$ cat src/rtl/reset_pkg.sv
// Shared types and helpers for the reset controller and its button debouncer.
package reset_pkg;

   typedef enum logic [1:0] {
      HOLD    = 2'd0,
      RUN     = 2'd1,
      TRAPPED = 2'd2
   } reset_state_t;

   typedef enum logic [1:0] {
      CAUSE_POR    = 2'd0,
      CAUSE_BUTTON = 2'd1,
      CAUSE_TRAP   = 2'd2
   } reset_cause_t;

   localparam logic [7:0] COUNT_MAX = 8'd255;

   // Width of a down/up counter that must hold values 0 .. n-1 (at least one bit).
   function automatic int cnt_width(input int n);
      return (n > 1) ? $clog2(n) : 1;
   endfunction

   // Restart counter increment that sticks at its maximum.
   function automatic logic [7:0] sat_inc(input logic [7:0] v);
      if (v == COUNT_MAX) begin
         return v;
      end else begin
         return v + 8'd1;
      end
   endfunction

endpackage

$ cat src/rtl/reset_controller_debounce.sv
// Button conditioning: two-flop synchronizer followed by a stability filter.
// The debounced level only flips after the synchronized level has disagreed
// with it for CYCLES consecutive clocks.
module debounce
   import reset_pkg::*;
#(
   parameter int CYCLES = 20000
) (
   input  logic clk,
   input  logic power_on_reset,
   input  logic in_n,
   output logic pressed
);

   localparam int            CW       = cnt_width(CYCLES);
   localparam logic [CW-1:0] CNT_LAST = CW'(CYCLES - 1);

   logic          sync1_q, sync1_d;
   logic          sync2_q, sync2_d;
   logic [CW-1:0] cnt_q, cnt_d;
   logic          pressed_q, pressed_d;
   logic          pressed_raw_s;

   assign pressed_raw_s = ~sync2_q;
   assign pressed       = pressed_q;

   // Next-state for the synchronizer chain and the stability counter.
   always_comb begin
      sync1_d   = in_n;
      sync2_d   = sync1_q;
      cnt_d     = '0;
      pressed_d = pressed_q;
      if (pressed_raw_s == pressed_q) begin
         cnt_d = '0;
      end else if (cnt_q == CNT_LAST) begin
         pressed_d = pressed_raw_s;
         cnt_d     = '0;
      end else begin
         cnt_d = cnt_q + CW'(1);
      end
   end

   // Registers; reset leaves the button seen as released.
   always_ff @(posedge clk or posedge power_on_reset) begin
      if (power_on_reset) begin
         sync1_q   <= 1'b1;
         sync2_q   <= 1'b1;
         cnt_q     <= '0;
         pressed_q <= 1'b0;
      end else begin
         sync1_q   <= sync1_d;
         sync2_q   <= sync2_d;
         cnt_q     <= cnt_d;
         pressed_q <= pressed_d;
      end
   end

endmodule

$ cat src/rtl/reset_controller.sv
// Core reset sequencer: stretches reset after power-on and button presses,
// and restarts (or parks) the core after a trap. Reports last cause and a
// saturating count of non-power-on resets.
module reset_controller
   import reset_pkg::*;
#(
   parameter int DEBOUNCECYCLES = 20000,
   parameter int HOLDCYCLES     = 16,
   parameter int TRAPWAITCYCLES = 2000000,
   parameter int AUTORESTART    = 1
) (
   input  logic       clk,
   input  logic       power_on_reset,
   input  logic       btn_n,
   input  logic       trap,
   output logic       system_reset,
   output logic       trapped,
   output logic [1:0] reset_cause,
   output logic [7:0] reset_count
);

   localparam int            HW        = cnt_width(HOLDCYCLES);
   localparam int            TW        = cnt_width(TRAPWAITCYCLES);
   localparam logic [HW-1:0] HOLD_LAST = HW'(HOLDCYCLES - 1);
   localparam logic [TW-1:0] TRAP_LAST = TW'(TRAPWAITCYCLES - 1);

   reset_state_t  state_q, state_d;
   logic [HW-1:0] hold_q, hold_d;
   logic [TW-1:0] trap_cnt_q, trap_cnt_d;
   reset_cause_t  cause_q, cause_d;
   logic [7:0]    count_q, count_d;
   logic          system_reset_q, system_reset_d;
   logic          trapped_q, trapped_d;
   logic          pressed_s;

   debounce #(.CYCLES(DEBOUNCECYCLES)) u_debounce (
      .clk            (clk),
      .power_on_reset (power_on_reset),
      .in_n           (btn_n),
      .pressed        (pressed_s)
   );

   assign system_reset = system_reset_q;
   assign trapped      = trapped_q;
   assign reset_cause  = cause_q;
   assign reset_count  = count_q;

   // Next-state, counters and registered outputs derived from the next state.
   always_comb begin
      state_d    = state_q;
      hold_d     = hold_q;
      trap_cnt_d = trap_cnt_q;
      cause_d    = cause_q;
      count_d    = count_q;
      case (state_q)
         HOLD: begin
            if (pressed_s) begin
               hold_d = HOLD_LAST;
            end else if (hold_q == '0) begin
               state_d = RUN;
            end else begin
               hold_d = hold_q - HW'(1);
            end
         end
         RUN: begin
            if (pressed_s) begin
               state_d = HOLD;
               hold_d  = HOLD_LAST;
               cause_d = CAUSE_BUTTON;
               count_d = sat_inc(count_q);
            end else if (trap) begin
               state_d    = TRAPPED;
               trap_cnt_d = TRAP_LAST;
            end else begin
               state_d = RUN;
            end
         end
         TRAPPED: begin
            if (pressed_s) begin
               state_d = HOLD;
               hold_d  = HOLD_LAST;
               cause_d = CAUSE_BUTTON;
               count_d = sat_inc(count_q);
            end else if (AUTORESTART != 0) begin
               if (trap_cnt_q == '0) begin
                  state_d = HOLD;
                  hold_d  = HOLD_LAST;
                  cause_d = CAUSE_TRAP;
                  count_d = sat_inc(count_q);
               end else begin
                  trap_cnt_d = trap_cnt_q - TW'(1);
               end
            end else begin
               trap_cnt_d = trap_cnt_q;
            end
         end
         default: begin
            state_d = HOLD;
            hold_d  = HOLD_LAST;
         end
      endcase
      system_reset_d = (state_d == HOLD);
      trapped_d      = (state_d == TRAPPED);
   end

   // State, counter and output registers; power-on reset forces reset values.
   always_ff @(posedge clk or posedge power_on_reset) begin
      if (power_on_reset) begin
         state_q        <= HOLD;
         hold_q         <= HOLD_LAST;
         trap_cnt_q     <= '0;
         cause_q        <= CAUSE_POR;
         count_q        <= 8'd0;
         system_reset_q <= 1'b1;
         trapped_q      <= 1'b0;
      end else begin
         state_q        <= state_d;
         hold_q         <= hold_d;
         trap_cnt_q     <= trap_cnt_d;
         cause_q        <= cause_d;
         count_q        <= count_d;
         system_reset_q <= system_reset_d;
         trapped_q      <= trapped_d;
      end
   end

endmodule
$ cat config.mk
export PLATFORM = ihp-sg13g2
export DESIGN_NAME = reset_controller
export DESIGN_NICKNAME = d
export VERILOG_FILES = /design/src/rtl/reset_pkg.sv /design/src/rtl/reset_controller_debounce.sv /design/src/rtl/reset_controller.sv
export SDC_FILE = /design/constraint.sdc
export NUM_CORES = 1
export LEC_CHECK = 0
export ABC_AREA = 0
export BUFFER_PORTS_ARGS = -buffer_cell sg13g2_buf_2
export CAP_MARGIN = 15
export CORE_MARGIN = 22
export CORE_UTILIZATION = 35
export CTS_BUF_LIST = sg13g2_buf_4 sg13g2_buf_8
export CTS_CLUSTER_SIZE = 6
export DETAILED_ROUTE_END_ITERATION = 10
export SYNTH_ARGS = -nofsm -noshare
export SYNTH_HDL_FRONTEND = slang
export SYNTH_SLANG_ARGS = --single-unit
$ cat constraint.sdc
create_clock -name clk -period 3.6 [get_ports clk]
set_input_delay 0.18 -clock clk [delete_from_list [all_inputs] [get_ports clk]]
set_output_delay 0.18 -clock clk [all_outputs]
set_load 0.01 [all_outputs]
$ cat ihp-sg13g2_excerpts/config.mk
# Some lines of ihp-sg13g2/config.mk
# The design's config.mk overrides what is set with ?=.
export DONT_USE_CELLS += \
sg13g2_lgcp_1 \
sg13g2_sighold \
sg13g2_slgcp_1 \
sg13g2_dfrbp_2
export MIN_ROUTING_LAYER    ?= Metal2
export MAX_ROUTING_LAYER    ?= Metal5
$ cat ihp-sg13g2_excerpts/tech.lef
# Some lines of ihp-sg13g2/lef/sg13g2_tech.lef
LAYER Metal1
  TYPE ROUTING ;
  DIRECTION HORIZONTAL ;
  PITCH 0.42 ;
  WIDTH 0.16 ;
END Metal1
LAYER Metal2
  TYPE ROUTING ;
  DIRECTION VERTICAL ;
  PITCH 0.48 ;
  WIDTH 0.20 ;
END Metal2
LAYER Metal3
  TYPE ROUTING ;
  DIRECTION HORIZONTAL ;
  PITCH 0.42 ;
  WIDTH 0.20 ;
END Metal3
LAYER Metal4
  TYPE ROUTING ;
  DIRECTION VERTICAL ;
  PITCH 0.48 ;
  WIDTH 0.20 ;
END Metal4
LAYER Metal5
  TYPE ROUTING ;
  DIRECTION HORIZONTAL ;
  PITCH 0.42 ;
  WIDTH 0.20 ;
END Metal5
# Some lines of ihp-sg13g2/lef/sg13g2_stdcell.lef
SITE CoreSite
  CLASS CORE ;
  SIZE 0.48 BY 3.78 ;
END CoreSite
$ cat ihp-sg13g2_excerpts/setRC.tcl
# Some lines of ihp-sg13g2/setRC.tcl
# kohm/um and pF/um, for estimates until the routed wires are extracted.
set_layer_rc -layer Metal2 -resistance 2.53519E-03 -capacitance 1.69121E-04
set_layer_rc -layer Metal3 -resistance 1.54329E-03 -capacitance 1.82832E-04
set_layer_rc -layer Metal4 -resistance 6.31424E-04 -capacitance 1.66454E-04
set_layer_rc -layer Metal5 -resistance 6.84051E-04 -capacitance 8.57431E-05
set_wire_rc -signal -resistance 2.07259E-03 -capacitance 1.73072E-04
set_wire_rc -clock -resistance 2.48603E-03 -capacitance 1.44812E-04
$ cat ihp-sg13g2_excerpts/cells.lib
/* An excerpt, not the whole library; the values are those that the flow read. Cells: for some kinds
   of gate, the type with the most instances after synthesis of run 1. Some cells of the worst setup
   path after layout of run 1 are included. Delay tables are given for some arcs of that path, cut
   to the rows and columns near its slews and loads. Where several tables fit an arc's edges, the
   slowest sets its delay; tables that set no delay on this path are left out. Everything else is
   left out. */
/* ihp-sg13g2/lib/sg13g2_stdcell_typ_1p20V_25C.lib */
library (sg13g2_stdcell_typ_1p20V_25C) {
  delay_model : table_lookup;
  capacitive_load_unit (1,pf);
  leakage_power_unit : "1pW";
  time_unit : "1ns";
  voltage_unit : "1V";
  nom_temperature : 25;
  nom_voltage : 1.2;
  operating_conditions (sg13g2_stdcell_typ_1p20V_25C) {
    process : 1;
    temperature : 25;
    voltage : 1.2;
  }
  lu_table_template (TIMING_DELAY_7x7ds1) {
    variable_1 : input_net_transition;
    variable_2 : total_output_net_capacitance;
  }
  cell (sg13g2_a21oi_2) {
    area : 14.5152;
    pin (Y) {
      direction : "output";
      function : "!((A1*A2)+B1)";
      timing () {
        related_pin : "A1";
        timing_sense : negative_unate;
        timing_type : combinational;
        cell_fall (TIMING_DELAY_7x7ds1) {
          index_1 ("0.0186, 0.0966, 0.174");
          index_2 ("0.001, 0.0468");
          values ( \
            "0.0360945, 0.133629", \
            "0.0637239, 0.17566", \
            "0.0806653, 0.212489" \
          );
        }
      }
      timing () {
        related_pin : "B1";
        timing_sense : negative_unate;
        timing_type : combinational;
        when : "(A1 * !A2)";
        cell_rise (TIMING_DELAY_7x7ds1) {
          index_1 ("0.0186, 0.0966, 0.174");
          index_2 ("0.001, 0.0468");
          values ( \
            "0.0401992, 0.177198", \
            "0.0660543, 0.212434", \
            "0.0811689, 0.246335" \
          );
        }
      }
    }
    pin (A1) {
      direction : "input";
      capacitance : 0.00581304;
      rise_capacitance : 0.00575811;
      fall_capacitance : 0.00586796;
    }
    pin (A2) {
      direction : "input";
      capacitance : 0.00608028;
      rise_capacitance : 0.00617136;
      fall_capacitance : 0.0059892;
    }
    pin (B1) {
      direction : "input";
      capacitance : 0.00564011;
      rise_capacitance : 0.00578165;
      fall_capacitance : 0.00549856;
    }
  }
  cell (sg13g2_buf_1) {
    area : 7.2576;
    pin (X) {
      direction : "output";
      function : "A";
      timing () {
        related_pin : "A";
        timing_sense : positive_unate;
        timing_type : combinational;
        cell_rise (TIMING_DELAY_7x7ds1) {
          index_1 ("0.3294, 0.6408, 1.263");
          index_2 ("0.039, 0.0648, 0.108");
          values ( \
            "0.246186, 0.317797, 0.437829", \
            "0.292117, 0.363637, 0.483223", \
            "0.358203, 0.429152, 0.5489" \
          );
        }
      }
    }
    pin (A) {
      direction : "input";
      capacitance : 0.00226339;
      rise_capacitance : 0.00229273;
      fall_capacitance : 0.00223405;
    }
  }
  cell (sg13g2_dfrbpq_1) {
    area : 48.9888;
    cell_leakage_power : 510.516;
    pin (Q) {
      direction : "output";
      function : "IQ";
      timing () {
        related_pin : "CLK";
        timing_sense : non_unate;
        timing_type : rising_edge;
        cell_fall (TIMING_DELAY_7x7ds1) {
          index_1 ("0.0186, 0.0966, 0.174");
          index_2 ("0.001, 0.0234, 0.039, 0.0648");
          values ( \
            "0.154285, 0.209118, 0.243731, 0.300859", \
            "0.191894, 0.246853, 0.281603, 0.338701", \
            "0.217177, 0.272107, 0.306819, 0.363899" \
          );
        }
      }
    }
    pin (CLK) {
      direction : "input";
      capacitance : 0.00276968;
      rise_capacitance : 0.00296935;
      fall_capacitance : 0.00253673;
    }
    pin (D) {
      direction : "input";
      capacitance : 0.00141962;
      rise_capacitance : 0.00140953;
      fall_capacitance : 0.00142972;
    }
    pin (RESET_B) {
      direction : "input";
      capacitance : 0.00508666;
      rise_capacitance : 0.00509659;
      fall_capacitance : 0.00507838;
    }
    ff (IQ,IQN) {
      clear : "RESET_B'";
      clocked_on : "CLK";
      next_state : "D";
    }
  }
  cell (sg13g2_nand4_1) {
    area : 10.8864;
    pin (Y) {
      direction : "output";
      function : "!(A*B*C*D)";
      timing () {
        related_pin : "A";
        timing_sense : negative_unate;
        timing_type : combinational;
        cell_fall (TIMING_DELAY_7x7ds1) {
          index_1 ("0.0966, 0.174, 0.3294, 0.6408");
          index_2 ("0.001, 0.0234, 0.039");
          values ( \
            "0.0832838, 0.269501, 0.392465", \
            "0.101703, 0.302745, 0.426483", \
            "0.128065, 0.362824, 0.492718", \
            "0.166688, 0.458366, 0.607765" \
          );
        }
      }
    }
    pin (A) {
      direction : "input";
      capacitance : 0.00287103;
      rise_capacitance : 0.00290247;
      fall_capacitance : 0.00283958;
    }
    pin (B) {
      direction : "input";
      capacitance : 0.00301034;
      rise_capacitance : 0.00310698;
      fall_capacitance : 0.00291369;
    }
    pin (C) {
      direction : "input";
      capacitance : 0.00302907;
      rise_capacitance : 0.00313842;
      fall_capacitance : 0.00291972;
    }
    pin (D) {
      direction : "input";
      capacitance : 0.00299934;
      rise_capacitance : 0.00312127;
      fall_capacitance : 0.00287742;
    }
  }
  cell (sg13g2_nor2_1) {
    area : 7.2576;
    cell_leakage_power : 82.9235;
    pin (Y) {
      direction : "output";
      function : "!(A+B)";
    }
    pin (A) {
      direction : "input";
      capacitance : 0.00304068;
      rise_capacitance : 0.00301218;
      fall_capacitance : 0.00306918;
    }
    pin (B) {
      direction : "input";
      capacitance : 0.00291906;
      rise_capacitance : 0.00299277;
      fall_capacitance : 0.00284534;
    }
  }
  cell (sg13g2_nor4_2) {
    area : 21.7728;
    pin (Y) {
      direction : "output";
      function : "!(A+B+C+D)";
      timing () {
        related_pin : "A";
        timing_sense : negative_unate;
        timing_type : combinational;
        cell_rise (TIMING_DELAY_7x7ds1) {
          index_1 ("0.0966, 0.174");
          index_2 ("0.001, 0.0468");
          values ( \
            "0.13666, 0.41212", \
            "0.153314, 0.431654" \
          );
        }
      }
    }
    pin (A) {
      direction : "input";
      capacitance : 0.00575888;
      rise_capacitance : 0.00569235;
      fall_capacitance : 0.0058254;
    }
    pin (B) {
      direction : "input";
      capacitance : 0.00571716;
      rise_capacitance : 0.00569981;
      fall_capacitance : 0.0057345;
    }
    pin (C) {
      direction : "input";
      capacitance : 0.00567206;
      rise_capacitance : 0.00570015;
      fall_capacitance : 0.00564397;
    }
    pin (D) {
      direction : "input";
      capacitance : 0.00553397;
      rise_capacitance : 0.00571868;
      fall_capacitance : 0.00534926;
    }
  }
  cell (sg13g2_o21ai_1) {
    area : 9.072;
    cell_leakage_power : 126.64;
    pin (Y) {
      direction : "output";
      function : "!((A1+A2)*B1)";
      timing () {
        related_pin : "A1";
        timing_sense : negative_unate;
        timing_type : combinational;
        cell_rise (TIMING_DELAY_7x7ds1) {
          index_1 ("0.0966, 0.174, 0.3294");
          index_2 ("0.0234, 0.039");
          values ( \
            "0.256032, 0.363672", \
            "0.283765, 0.391799", \
            "0.334521, 0.447091" \
          );
        }
      }
    }
    pin (A1) {
      direction : "input";
      capacitance : 0.00337155;
      rise_capacitance : 0.00346418;
      fall_capacitance : 0.00327892;
    }
    pin (A2) {
      direction : "input";
      capacitance : 0.0033406;
      rise_capacitance : 0.00352754;
      fall_capacitance : 0.00315366;
    }
    pin (B1) {
      direction : "input";
      capacitance : 0.00320963;
      rise_capacitance : 0.00329962;
      fall_capacitance : 0.00311964;
    }
  }
}
# ---- Word level (Yosys, flattened, before mapping)
# Cells that the tools add are included.
dict set report classes {
  add_sub_neg 4
  n_mul 0
  div 0
  magnitude_cmp 0
  eq_ne 13
  shifts 0
  muxes 29
  bitwise_logic 2
  reduce_logical 9
}
# operator count
set ops {}
lappend ops {{$mux 21} 4}
lappend ops {{$pmux 21 s2} 1}
lappend ops {{$mux 8} 4}
lappend ops {{$mux 15} 2}
lappend ops {{$logic_not 21->1} 1}
lappend ops {{$sub 21x1->21 const B} 1}
lappend ops {{$mux 4} 5}
lappend ops {{$mux 2} 9}
lappend ops {{$pmux 8 s2} 1}
lappend ops {{$add 15x1->15 const B} 1}
lappend ops {{$eq 15x15->1 const B} 1}
lappend ops {{$pmux 4 s3} 1}
lappend ops {{$add 8x1->8 const B} 1}
lappend ops {{$eq 8x8->1 const B} 1}
lappend ops {{$ne 2x2->1 const B} 4}
lappend ops {{$ne 3x2->1 const B} 2}
lappend ops {{$pmux 2 s3} 1}
lappend ops {{$reduce_and 3->1} 2}
lappend ops {{$reduce_and 5->1} 1}
lappend ops {{$eq 2x2->1 const B} 2}
lappend ops {{$logic_not 2->1} 2}
lappend ops {{$logic_not 4->1} 1}
lappend ops {{$pmux 2 s2} 1}
lappend ops {{$sub 4x1->4 const B} 1}
lappend ops {{other kinds (6)} 7}
dict set report word_totals {
  reg_bits 57
  latch_bits 0
  mem_bits_rw 0
  romBits 0
  inputBits 4
  output_inout_bits 12
  wordCells 68
  mem_count 0
}

# ---- Logic depth before layout (Yosys ltp)
# Gate-level depths: netlist of run 1.
dict set report logic_depth {
  depth_word 5
  ltp_mapped 8
  depth_no_buf 6
}

# ---- By module
# A second synthesis of run 1 with hierarchy kept.
dict set report hier_totals {
  hier_cells 306
  area_unflattened_um2 5214.2
}
# module n_inst cells_per_inst area_each_um2 seq_area_each_um2
set by_module_without_submodules {}
lappend by_module_without_submodules {reset_controller 1 225 3664.7 1861.6}
lappend by_module_without_submodules {debounce 1 81 1549.5 881.8}

# ---- Worst setup path after synthesis of run 1
# Ideal clock, no wire load.
dict set report synth_timing {
  path_type {register -> register}
  startpoint {register trap_cnt_q[8]}
  endpoint {register hold_q[2]}
  setup_time_ps 127
  t_arrival_ps 1216
  t_required_ps 3473
  path_slack_ps 2257
  path_stages_with_launch 7
  n_path_buf 1
  synth_period_minus_slack_ps 1343
  path_cell_list {dfrbpq_1 nor4_2 nand4_1 o21ai_1 buf_8 nand2b_2 a22oi_1}
}
dict set report synth_between {
  elab_chain_len 3
}
# item line_no
set synth_rtl {}
lappend synth_rtl {{start: declaration} reset_controller.sv:29} ;# logic [TW-1:0] trap_cnt_q, trap_cnt_d;
lappend synth_rtl {{start signal: assignment} reset_controller.sv:119} ;# trap_cnt_q <= trap_cnt_d;
lappend synth_rtl {{$logic_not 21->1} reset_controller.sv:85} ;# if (trap_cnt_q == '0) begin
lappend synth_rtl {{$ne 3x2->1 (no line)} n/a}
lappend synth_rtl {{$reduce_and 3->1 (no line)} n/a}
lappend synth_rtl {{end signal: assignment} reset_controller.sv:118} ;# hold_q <= hold_d;
lappend synth_rtl {{end: declaration} reset_controller.sv:28} ;# logic [HW-1:0] hold_q, hold_d;
# Every way passes these cells.
# A chain may end at the register's enable or synchronous reset.

# ---- Final worst setup path of run 1
dict set report layout_timing {
  startpoint {register trap_cnt_q[8]}
  endpoint {register hold_q[3]}
}
# Same word-level chain as after synthesis.

# ---- The excerpt's cells in the synthesized netlist of run 1
# cell count total_area_um2
set synth_cell_usage {}
lappend synth_cell_usage {dfrbpq_1 56 2743.4}
lappend synth_cell_usage {o21ai_1 32 290.3}
lappend synth_cell_usage {nor2_1 30 217.7}
lappend synth_cell_usage {nand4_1 12 130.6}
lappend synth_cell_usage {buf_1 7 50.8}
lappend synth_cell_usage {nor4_2 3 65.3}
lappend synth_cell_usage {a21oi_2 2 29.0}
lappend synth_cell_usage {{types not in the excerpt (24)} 162 1602.0}
lappend synth_cell_usage {total 304 5129.2}

# ---- Slew, load and delay along the final worst setup path of run 1
# With extracted wires. A load is pins plus wire; the timer also models wire resistance, so a delay can differ from the table's value at that load.
dict set report layout_path_start {
  path_type {register -> register}
  launch_clock_arrival_ns 0.2291
}
# cell arc edge_in_out input_wire_delay_ns input_transition_ns fanout load_cap_pF arc_delay_ns out_arrival_ns
set layout_path_arcs {}
lappend layout_path_arcs {dfrbpq_1 {CLK to Q} {rise to fall} 0.0000 0.0493 7 0.0303 0.2390 0.4681}
lappend layout_path_arcs {nor4_2 {A to Y} {fall to rise} 0.0003 0.0982 8 0.0319 0.3227 0.7911}
lappend layout_path_arcs {nand4_1 {A to Y} {rise to fall} 0.0004 0.3157 4 0.0175 0.2965 1.0880}
lappend layout_path_arcs {o21ai_1 {A1 to Y} {fall to rise} 0.0002 0.2596 7 0.0342 0.3882 1.4764}
lappend layout_path_arcs {buf_1 {A to X} {rise to rise} 0.0002 0.3692 8 0.0398 0.2540 1.7307}
lappend layout_path_arcs {a21oi_2 {A1 to Y} {rise to fall} 0.0004 0.1684 1 0.0080 0.0992 1.8303}
lappend layout_path_arcs {a21oi_2 {B1 to Y} {fall to rise} 0.0001 0.0663 1 0.0025 0.0608 1.8912}
dict set report layout_capture {
  t_arrival_ns 1.8913
  t_required_ns 3.7130
  path_slack_ns 1.8217
}

==> results of run 1 <==
[worst max-delay path: cells and delay by family (launching register included)]
family / cells / cell delay (ns)
compound gates: 3 / 0.55
flops: 1 / 0.24
buf+inv: 1 / 0.25
simple gates: 2 / 0.62
[worst paths after layout]
path | end | slack, ns | depth (start not counted)
worst max-delay path | hold_q[3] | 1.82 | 6
worst min-delay path | u_debounce.sync1_q | 0.05 | 2
worst max register to register | hold_q[3] | 1.82 | 6
worst min register to register | u_debounce.sync2_q | 0.20 | 0
max in group asynchronous | hold_q[2] | 2.42 | 6
min in group asynchronous | trap_cnt_q[10] | 0.26 | 2
[where the power goes]
part | switching [mW] | internal [mW] | total, mW
clock network | 0.126 | 0.0923 | 0.219
logic | 0.0109 | 0.00418 | 0.0151
registers | 0.00198 | 0.814 | 0.816
total | 0.139 | 0.910 | 1.05
[per-layer routing]
metal | GRT usage, % | routed length [um] | up-vias
Metal5 | 0 | 0 | -
Metal4 | 0 | 109 | 0
Metal3 | 6.79 | 3600 | 33
Metal2 | 10.1 | 4200 | 1025
Metal1 | - | - | 1167
[area by class of cell]
| class | instances | share of cell area [%] |
|---|---|---|
| Sequential cell | 56 | 50.7 |
| Multi-Input combinational cell | 216 | 40.2 |
| Timing Repair Buffer | 30 | 4.53 |
| Clock buffer | 9 | 2.41 |
| Inverter | 22 | 2.21 |
[state kept, by name, summed over array words and instances (netlist names), 2 cells and up]
register and flops:
trap_cnt_q 21, u_debounce.cnt_q 15, reset_count 8, hold_q 4, reset_cause 2, state_q 2
[cells in the mapped netlist, types with 2 or more instances]
master	instances
nor2_1	30
dfrbpq_1	56
and4_1	4
nand4_1	12
nor4_1	5
mux2_1	3
xor2_1	8
a22oi_1	4
inv_1	22
xnor2_1	9
nand2b_1	6
nor3_1	13
nand3_1	14
nor4_2	3
a21oi_1	26
a21oi_2	2
a21o_1	7
buf_2	2
nand2_1	18
nand3b_1	3
buf_1	7
nor2b_1	3
and3_1	4
o21ai_1	32
and2_1	5
[logic make-up (layout without fill, tap and decap cells)]
logic type,after synthesis,after routing,share of synthesized area (%)
AO/OA/AOI/OAI,72,72,13.7
XOR/XNOR,17,17,4.81
buffers and inverters,32,61,4.14
flip-flops,56,56,53.5
multiplexers,3,3,1.06
AND/OR/NAND/NOR,124,124,22.8
==> metrics.md, run 1 <==
| Metric | Value |
|---|---|
| Status | `complete, no violations` |
| Crit share post-route | `between 40 and 50%` |
| Most area-hungry cell type in the Yosys netlist | `dfrbpq_1` |
| Worst Max-Slew Pin Slew | `0.443 ns` |
| Post-DR wirelength/cell | `23.8 um` |
| Post_cts resized | `0` |
| Post-route setup slack | `around 1.8 ns` |
| Finished Layout Cells | `between 300 and 400` |
| DP Cell Count | `324` |
| Die ar. | `~27000 um^2` |
| Crit-path max FO | `8` |
| Register area | `2740 um^2` |
| Data arrival time of the critical path | `roughly 1.9 ns` |
| Most frequent cell on the critical path | `a21oi_2` |
| Setup violations, final | `0` |
| Antenna Nets Post-Route | `0` |
| Number of setup buffers added after CTS | `0` |
| Initial core utilization | `between 30% and 40%` |
| Clock tree from TritonCTS | `done` |
| Yosys warns | `1` |
| Final-stage net count | `339` |
| Share of post-route cells with drive strength above 1 | `9.31%` |
| Crit path from | `trap_cnt_q[8]` |
| Critical Path RT | `3.71 ns` |
| Filler Cell Count | `896` |
| Vias | `roughly 2200` |
| H-tree level count | `3` |
| Yosys top cell area share | `between 50 and 60%` |
| Library cells used by synthesis | `31` |
| DR DRC count | `0` |
| Clock Tree Buf Depth | `2` |
| WL final | `roughly 8000 um` |
| Pwr Density | `roughly 190 nW/um^2` |
| Slew Limit Fails | `0` |
| Maximum VDD drop | `1.86 mV` |
| Footprint of the multi-input gates | `2170 um^2` |
| Num CTS Buffers | `9` |
| First-pass DRT Iterations | `4` |
| Area Overhead vs Synth | `5.52%` |
| Most frequent cells in the layout | `dfrbpq_1 (56), o21ai_1 (32), nor2_1 (30)` |
| Tmin final | `between 1.5 and 2 ns` |
| Top area cells in the synthesized netlist | `dfrbpq_1 (53%), o21ai_1 (5.7%), a21oi_1 (4.6%), nor2_1 (4.2%), nand2_1 (2.5%)` |
| PortBufs | `15` |
| Pleak | `around 570 nW` |
| Mapped Area | `5130 um^2` |
| Clock transition at path regs | `around 0.05 ns` |
| Largest net degree at the start of global routing | `9` |
| Fin area | `about 5400 um^2` |
| DR iter-0 viols | `82` |
| Total track usage | `between 4 and 5%` |
| F_max | `about 560 MHz` |
| Worst Setup End Kind | `register` |
| Cells after synthesis | `between 300 and 400` |
| Vias in the first global route | `roughly 2200` |
| Global-route wire length before repair | `~13000 um` |
| Core Region | `between 10000 and 15000 um^2` |
| Fin Setup TNS | `0 ns` |
| Top FF cell, synth | `dfrbpq_1` |
| MaxCap Viol Count | `0` |
| Die Height | `between 150 and 200 um` |
| Crit Path Class | `reg -> reg` |
| Antenna Cells | `0` |
| Pre-CTS WS | `1.86 ns` |
| Grt ovf | `0` |
| Placed cell area | `between 5000 and 6000 um^2` |
| Initial antenna violation count | `0` |
| Clock latency on the worst-skew pair | `between 0.2 and 0.25 ns` |
| Fin util | `about two fifths` |
| Die W | `approximately 170 um` |
| Total power | `approximately 1.1 mW` |
| Most common cell after layout, fill and taps aside | `dfrbpq_1` |
| Worst hold slack | `between 0.05 and 0.06 ns` |
| HP Start | `btn_n` |
| Fraction of the yosys area taken by sequential cells | `a little over half` |
| Well tap count | `0` |
| Max-fanout violation count | `0` |
| Hold crit path type | `in -> reg` |
| Worst setup SP type | `register` |
| Hold Buf Count CTS | `0` |
| Crit-path cells | `nor4_2, nand4_1, o21ai_1, buf_1, a21oi_2, a21oi_2` |
| Final Skew | `0.00639 ns` |
| Site row count | `31` |
| RePlAce Congestion | `about 0.50` |
| #FFs+latches synth | `56` |
| Mapped Nets | `just over 300` |
| Final hold viol count | `0` |
| Detailed Place HPWL | `around 5800 um` |
| Clk sink count | `56` |
| CP max-delay cell | `o21ai_1` |
| Max stage delay on crit path | `between 0.3 and 0.4 ns` |
| Ports | `16` |
| Clock Tree Root | `buf_4` |
| Mapped Avg Cell Area | `16.9 um^2` |
| Vias per cell | `about 6.7` |
| Remaining max-slew budget at the tightest pin | `between 80 and 90%` |
| Critical R2R Launch | `trap_cnt_q[8]` |
| RSZ-0062 raised after global routing | `false` |
(Power assumes the default switching activity.)
==> run 2, diff against run 1 <==
Clock period 3.6 ns to 1.55 ns, I/O delays scaled along.
==> run 2 against run 1 <==
  * First-iteration DRC count up 29%
  * Combinational power rose to 2.5 times the previous value
  * Global-route usage up 0.18 points
  * Maximum frequency up 26%
  * Register-to-register slack worse by 1.7 ns
  * Sequential power up 130%
  * Power up 130%
  * Die area unchanged
  * Critical endpoint is now trap_cnt_q[13]
  * Largest cell class unchanged
==> metrics.md, run 2 (synthesized netlist as in run 1, its figures left out) <==
| Metric | Value |
|---|---|
| Worst hold slack | `0.0595 ns (+0.00483 ns)` |
| H-tree level count | `3 (unchanged)` |
| Clock Tree Buf Depth | `2 (unchanged)` |
| Setup violations, final | `0 (unchanged)` |
| Pleak | `556 nW (-1.7%)` |
| Worst Max-Slew Pin Slew | `0.298 ns (-0.144 ns)` |
| Post-route setup slack | `0.141 ns (-1.68 ns)` |
| Initial core utilization | `36.2% (unchanged)` |
| Worst path bufs/invs | `2 (+1)` |
| Total power | `2.44 mW (+130%)` |
| Clock tree from TritonCTS | `done` |
| Final Skew | `0.00496 ns (-0.00143 ns)` |
| Max reg flops | `21 (unchanged)` |
| Detailed Place HPWL | `6060 um (+3.8%)` |
| Critical Path RT | `1.67 ns (-2.04 ns)` |
| Routed Metal2 length | `4190 um (about the same)` |
| Total track usage | `4.31% (+0.18 points)` |
| Fin area | `5590 um^2 (+3.3%)` |
| Fin Setup TNS | `0 ns (unchanged)` |
| Num CTS Buffers | `9 (unchanged)` |
| Clock transition at path regs | `0.05 ns (about the same)` |
| Clock Tree Root | `buf_4` |
| Remaining max-slew budget at the tightest pin | `88.1% (+5.8 points)` |
| Ports | `16 (unchanged)` |
| Antenna Nets Post-Route | `0 (unchanged)` |
| Most common cell after layout, fill and taps aside | `dfrbpq_1` |
| RSZ-0062 raised after global routing | `false` |
| Data arrival time of the critical path | `1.53 ns (-0.36 ns)` |
| First-pass DRT Iterations | `4 (unchanged)` |
| Initial antenna violation count | `0 (unchanged)` |
| Clock latency on the worst-skew pair | `0.24 ns (about the same)` |
| Final hold viol count | `0 (unchanged)` |
| Die Height | `165 um (unchanged)` |
| Global-route wire length before repair | `13400 um (+2.9%)` |
| Die ar. | `27200 um^2 (unchanged)` |
| DR WL Metal4 | `178 um (+63%)` |
| Worst setup SP type | `register` |
| Post-DR wirelength/cell | `22.9 um (-3.6%)` |
| MaxCap Viol Count | `0 (unchanged)` |
| Pwr Density | `437 nW/um^2 (+130%)` |
| Placed cell area | `5390 um^2 (+2.0%)` |
| Antenna Cells | `0 (unchanged)` |
| CP max-delay cell | `nor4_2` |
| Vias in the first global route | `2333 (+4.1%)` |
| Vias | `2314 (+4.0%)` |
| Worst Setup End Kind | `register` |
| F_max | `710 MHz (+26%)` |
| Max stage delay on crit path | `0.26 ns (-0.13 ns)` |
| Crit Path Class | `reg -> reg` |
| Die W | `165 um (unchanged)` |
| Largest register by flop count | `trap_cnt_q` |
| Core Region | `14200 um^2 (unchanged)` |
| WL final | `8110 um (+2.5%)` |
| Grt ovf | `0 (unchanged)` |
| Metal3 WL | `3730 um (+3.6%)` |
| DR iter-0 viols | `106 (+29%)` |
| RePlAce Congestion | `0.502 (+0.30%)` |
| Max-fanout violation count | `0 (unchanged)` |
| Crit share post-route | `90.9% (+42 points)` |
| Clk sink count | `56 (unchanged)` |
| Most frequent cell on the critical path | `buf_1` |
| Hold crit path type | `in -> async` |
| Top routing layer in use | `Metal4` |
| Share of post-route cells with drive strength above 1 | `10.2% (+0.86 points)` |
| Largest net degree at the start of global routing | `9 (unchanged)` |
| Status | `complete, no violations` |
| PortBufs | `15 (unchanged)` |
| Well tap count | `0 (unchanged)` |
| Final-stage net count | `360 (+6.2%)` |
| Slew Limit Fails | `0 (unchanged)` |
| Vias per cell | `6.54 (-2.2%)` |
| Most frequent cells in the layout | `dfrbpq_1 (56), o21ai_1 (32), buf_1 (32)` |
| Crit-path max FO | `6 (-2)` |
| Tmin final | `1.41 ns (-0.369 ns)` |
| Crit-path cells | `nor4_2, nand4_1, buf_1, o21ai_1, buf_1, nand3b_1, nand3_1` |
| Maximum VDD drop | `4.32 mV (+130%)` |
| Area Overhead vs Synth | `8.98%` |
| Pre-CTS WS | `0.146 ns (-1.71 ns)` |
| DR DRC count | `0 (unchanged)` |
| Site row count | `31 (unchanged)` |
| CP top delay family | `simple AND/OR/NAND/NOR gates` |
-- run 2: cell types whose count changed in the layout (fill, tap and decap cells not counted), sizes merged --
cell         previous run  this run
dlygate4sd3             0         1
buf                    39        59
-- run 2: worst paths after layout --
kind                                          from            endpoint  slack [ns]  depth (start not counted)
worst min register to register  u_debounce.sync1_q  u_debounce.sync2_q        0.21                          0
worst max-delay path                trap_cnt_q[10]      trap_cnt_q[13]        0.14                          7
worst min-delay path                power_on_reset  u_debounce.sync1_q        0.06                          2
min in group clk                              trap          state_q[0]        0.06                          4
max in group asynchronous           power_on_reset           hold_q[3]        0.99                          4
worst max register to register      trap_cnt_q[10]      trap_cnt_q[13]        0.14                          7
-- run 2: what timing repair did --
item	in CTS	in global routing
hold endpoints to repair	1	0
setup endpoints to repair	0	4
gates resized for setup	0	3
setup buffers	0	6
hold buffers	1	0
-- run 2: layout make-up --
type | instances | area, um^2
Fill cell | 893 | 8580
Sequential cell | 56 | 2740
Multi-Input combinational cell | 216 | 2180
Timing Repair Buffer | 51 | 412
Clock buffer | 9 | 131
Inverter | 22 | 120
-- run 2: routing by layer --
layer   up-vias  GRT usage (%)
Metal3       48           6.95
Metal2     1055           10.7
Metal1     1211              -
Metal5        -              0
Metal4        0              0
-- run 2: metrics by stage --
stage,std cells,util [%]
2_1_floorplan,304,-
3_3_place_gp,338,38.0
3_5_place_dp,338,38.0
4_1_cts,348,39.0
5_1_grt,354,39.4
6_report,354,39.4
-- run 2: where the power goes --
group	internal [mW]	switching, mW
Clock	0.214	0.294
Sequential	1.89	0.00480
Combinational	0.0122	0.0262
Total	2.12	0.325
-- run 2: worst register-to-register path, stage by stage, from the launching register on --
cell	delay, ns
dfrbpq_1	0.22
nor4_2	0.26
nand4_1	0.17
buf_1	0.13
o21ai_1	0.13
buf_1	0.18
nand3b_1	0.12
nand3_1	0.08
==> run 3, diff against run 2 <==
Clock period 1.55 ns to 1.7 ns, I/O delays scaled along.
==> run 3 against run 2 <==
  * Final cell count down 3.4%
  * Sequential power down 9%
  * Global-route usage about the same
  * Largest power group unchanged
  * Worst setup slack better by 0.010 ns
==> metrics.md, run 3 (synthesized netlist as in run 1, its figures left out) <==
| Metric | Value |
|---|---|
| Largest net degree at the start of global routing | `9 (unchanged)` |
| Placed cell area | `5340 um^2 (-0.84%)` |
| Vias per cell | `6.56 (+0.29%)` |
| Vias | `2242 (-3.1%)` |
| Metal3 WL | `3640 um (-2.5%)` |
| Ports | `16 (unchanged)` |
| Antenna Cells | `0 (unchanged)` |
| Final-stage net count | `348 (-3.3%)` |
| Well tap count | `0 (unchanged)` |
| Die W | `165 um (unchanged)` |
| DR WL Metal4 | `151 um (-15%)` |
| Clock transition at path regs | `0.05 ns (about the same)` |
| DR iter-0 viols | `91 (-14%)` |
| Worst path bufs/invs | `1 (-1)` |
| Routed Metal2 length | `4250 um (+1.4%)` |
| Most common cell after layout, fill and taps aside | `dfrbpq_1` |
| MaxCap Viol Count | `0 (unchanged)` |
| Status | `complete, no violations` |
| Post-DR wirelength/cell | `23.5 um (+2.7%)` |
| Die Height | `165 um (unchanged)` |
| Remaining max-slew budget at the tightest pin | `85.1% (-3.0 points)` |
| Crit share post-route | `91.1% (+0.20 points)` |
| Clock tree from TritonCTS | `done` |
| Detailed Place HPWL | `6040 um (-0.37%)` |
| Pre-CTS WS | `0.182 ns (+0.0360 ns)` |
| Hold Path End | `state_q[0]` |
| Grt ovf | `0 (unchanged)` |
| Clock latency on the worst-skew pair | `0.24 ns (about the same)` |
| Worst setup SP type | `register` |
| Tmin final | `1.55 ns (+0.140 ns)` |
| Total track usage | `4.27% (-0.037 points)` |
| Post-route setup slack | `0.151 ns (+0.0101 ns)` |
| Hold Buf Count CTS | `1 (unchanged)` |
| Pleak | `564 nW (+1.4%)` |
| Crit-path cells | `nor3_1, nand4_1, o21ai_1, buf_1, nand3_1, a22oi_1` |
| Data arrival time of the critical path | `1.65 ns (+0.12 ns)` |
| Max stage delay on crit path | `0.36 ns (+0.10 ns)` |
| Register area | `2740 um^2 (unchanged)` |
| Num CTS Buffers | `9 (unchanged)` |
| Antenna Nets Post-Route | `0 (unchanged)` |
| Number of setup buffers added after CTS | `0 (unchanged)` |
| Crit-path max FO | `7 (+1)` |
| First-pass DRT Iterations | `4 (unchanged)` |
| Global-route wire length before repair | `13300 um (-1.2%)` |
| CP top delay family | `simple AND/OR/NAND/NOR gates` |
| Clk sink count | `56 (unchanged)` |
| Clock Tree Root | `buf_4` |
| DR DRC count | `0 (unchanged)` |
| CP max-delay cell | `o21ai_1` |
| F_max | `645 MHz (-9.0%)` |
| Core Region | `14200 um^2 (unchanged)` |
| RePlAce Congestion | `0.501 (about the same)` |
| Site row count | `31 (unchanged)` |
| Pwr Density | `407 nW/um^2 (-6.9%)` |
| Filler Cell Count | `888 (-0.56%)` |
| Clock Tree Buf Depth | `2 (unchanged)` |
| Footprint of the multi-input gates | `2170 um^2 (-0.50%)` |
| HP Start | `trap` |
| Worst Max-Slew Pin Slew | `0.373 ns (+0.0747 ns)` |
| Fin area | `5490 um^2 (-1.9%)` |
| Largest register by flop count | `trap_cnt_q` |
| Flop2flop setup slack | `0.15 ns (about the same)` |
| Max reg flops | `21 (unchanged)` |
| H-tree level count | `3 (unchanged)` |
| Crit Path Class | `reg -> reg` |
| WL final | `8050 um (-0.75%)` |
| Slew Limit Fails | `0 (unchanged)` |
| Area Overhead vs Synth | `6.97%` |
| PortBufs | `15 (unchanged)` |
| Post_cts resized | `0 (unchanged)` |
| Initial core utilization | `36.2% (unchanged)` |
| Final hold viol count | `0 (unchanged)` |
| Fin Setup TNS | `0 ns (unchanged)` |
| Maximum VDD drop | `4.39 mV (+1.7%)` |
| R2R cell count | `6 (-1)` |
| Initial antenna violation count | `0 (unchanged)` |
| Vias in the first global route | `2271 (-2.7%)` |
| Final Skew | `0.00340 ns (-0.00155 ns)` |
| Most frequent cells in the layout | `dfrbpq_1 (56), o21ai_1 (32), nor2_1 (30)` |
| RSZ-0062 raised after global routing | `false` |
| Setup violations, final | `0 (unchanged)` |
| Critical Path RT | `1.80 ns (+0.13 ns)` |
| Fin util | `38.7% (-0.73 points)` |
| Hold crit path type | `in -> reg` |
| Worst Setup End Kind | `register` |
| Share of post-route cells with drive strength above 1 | `9.06% (-1.1 points)` |
| Max-fanout violation count | `0 (unchanged)` |
| R2r endpoint | `reset_count[5]` |
| Hold path cells | `4` |
| Crit path from | `trap_cnt_q[3]` |
| Die ar. | `27200 um^2 (unchanged)` |
| Critical R2R Launch | `trap_cnt_q[3]` |
==> run 3: cell count changes in the layout (fill, tap and decap cells not counted) <==
cell and change:
nor3_2 -1, nor2_1 +1, nor3_1 +1, nor2_2 -1
buf_1 -9, buf_2 -3
==> run 3: layout make-up <==
class                           count  area share [%]
Timing Repair Buffer               39            5.82
Inverter                           22            2.18
Sequential cell                    56            50.0
Multi-Input combinational cell    216            39.6
Clock buffer                        9            2.38
==> run 3: power breakdown <==
group	switching, mW	internal (mW)
Combinational	0.0238	0.0107
Sequential	0.00428	1.72
Clock	0.274	0.195
==> run 3: how the worst max path moves through the flow <==
stage | end | slack (ns) | cells after the start
final | reset_count[5] | 0.15 | 6
after detailed placement | reset_count[5] | 0.18 | 6
after CTS | reset_count[5] | 0.17 | 6
after global routing | reset_count[5] | 0.02 | 6
after global placement | reset_count[1] | 0.19 | 6
after floorplan | hold_q[2] | 0.36 | 6
==> run 3: worst register-to-register path: cells and delay by family (launching register included) <==
family	cells	stage delay, ns
compound gates	2	0.46
buf+inv	1	0.16
flops	1	0.23
simple gates	3	0.56
==> run 3: metal layers <==
layer | global-route usage [%] | vias up | share of wire (%)
Metal1 | - | 1184 | -
Metal2 | 10.2 | 1014 | 53
Metal3 | 7.24 | 44 | 45
Metal4 | 0 | 0 | 1.9
Metal5 | 0 | - | 0
==> run 3: per-stage QoR <==
step | instances | hold WS [ns] | power, mW
final | 342 | 0.0726 | 2.23
after global placement | 332 | 0.186 | 1.79
after detailed placement | 332 | 0.184 | 1.79
after floorplan | 304 | 0.136 | 1.77
after global routing | 342 | 0.0686 | 2.30
after CTS | 342 | 0.0573 | 2.25
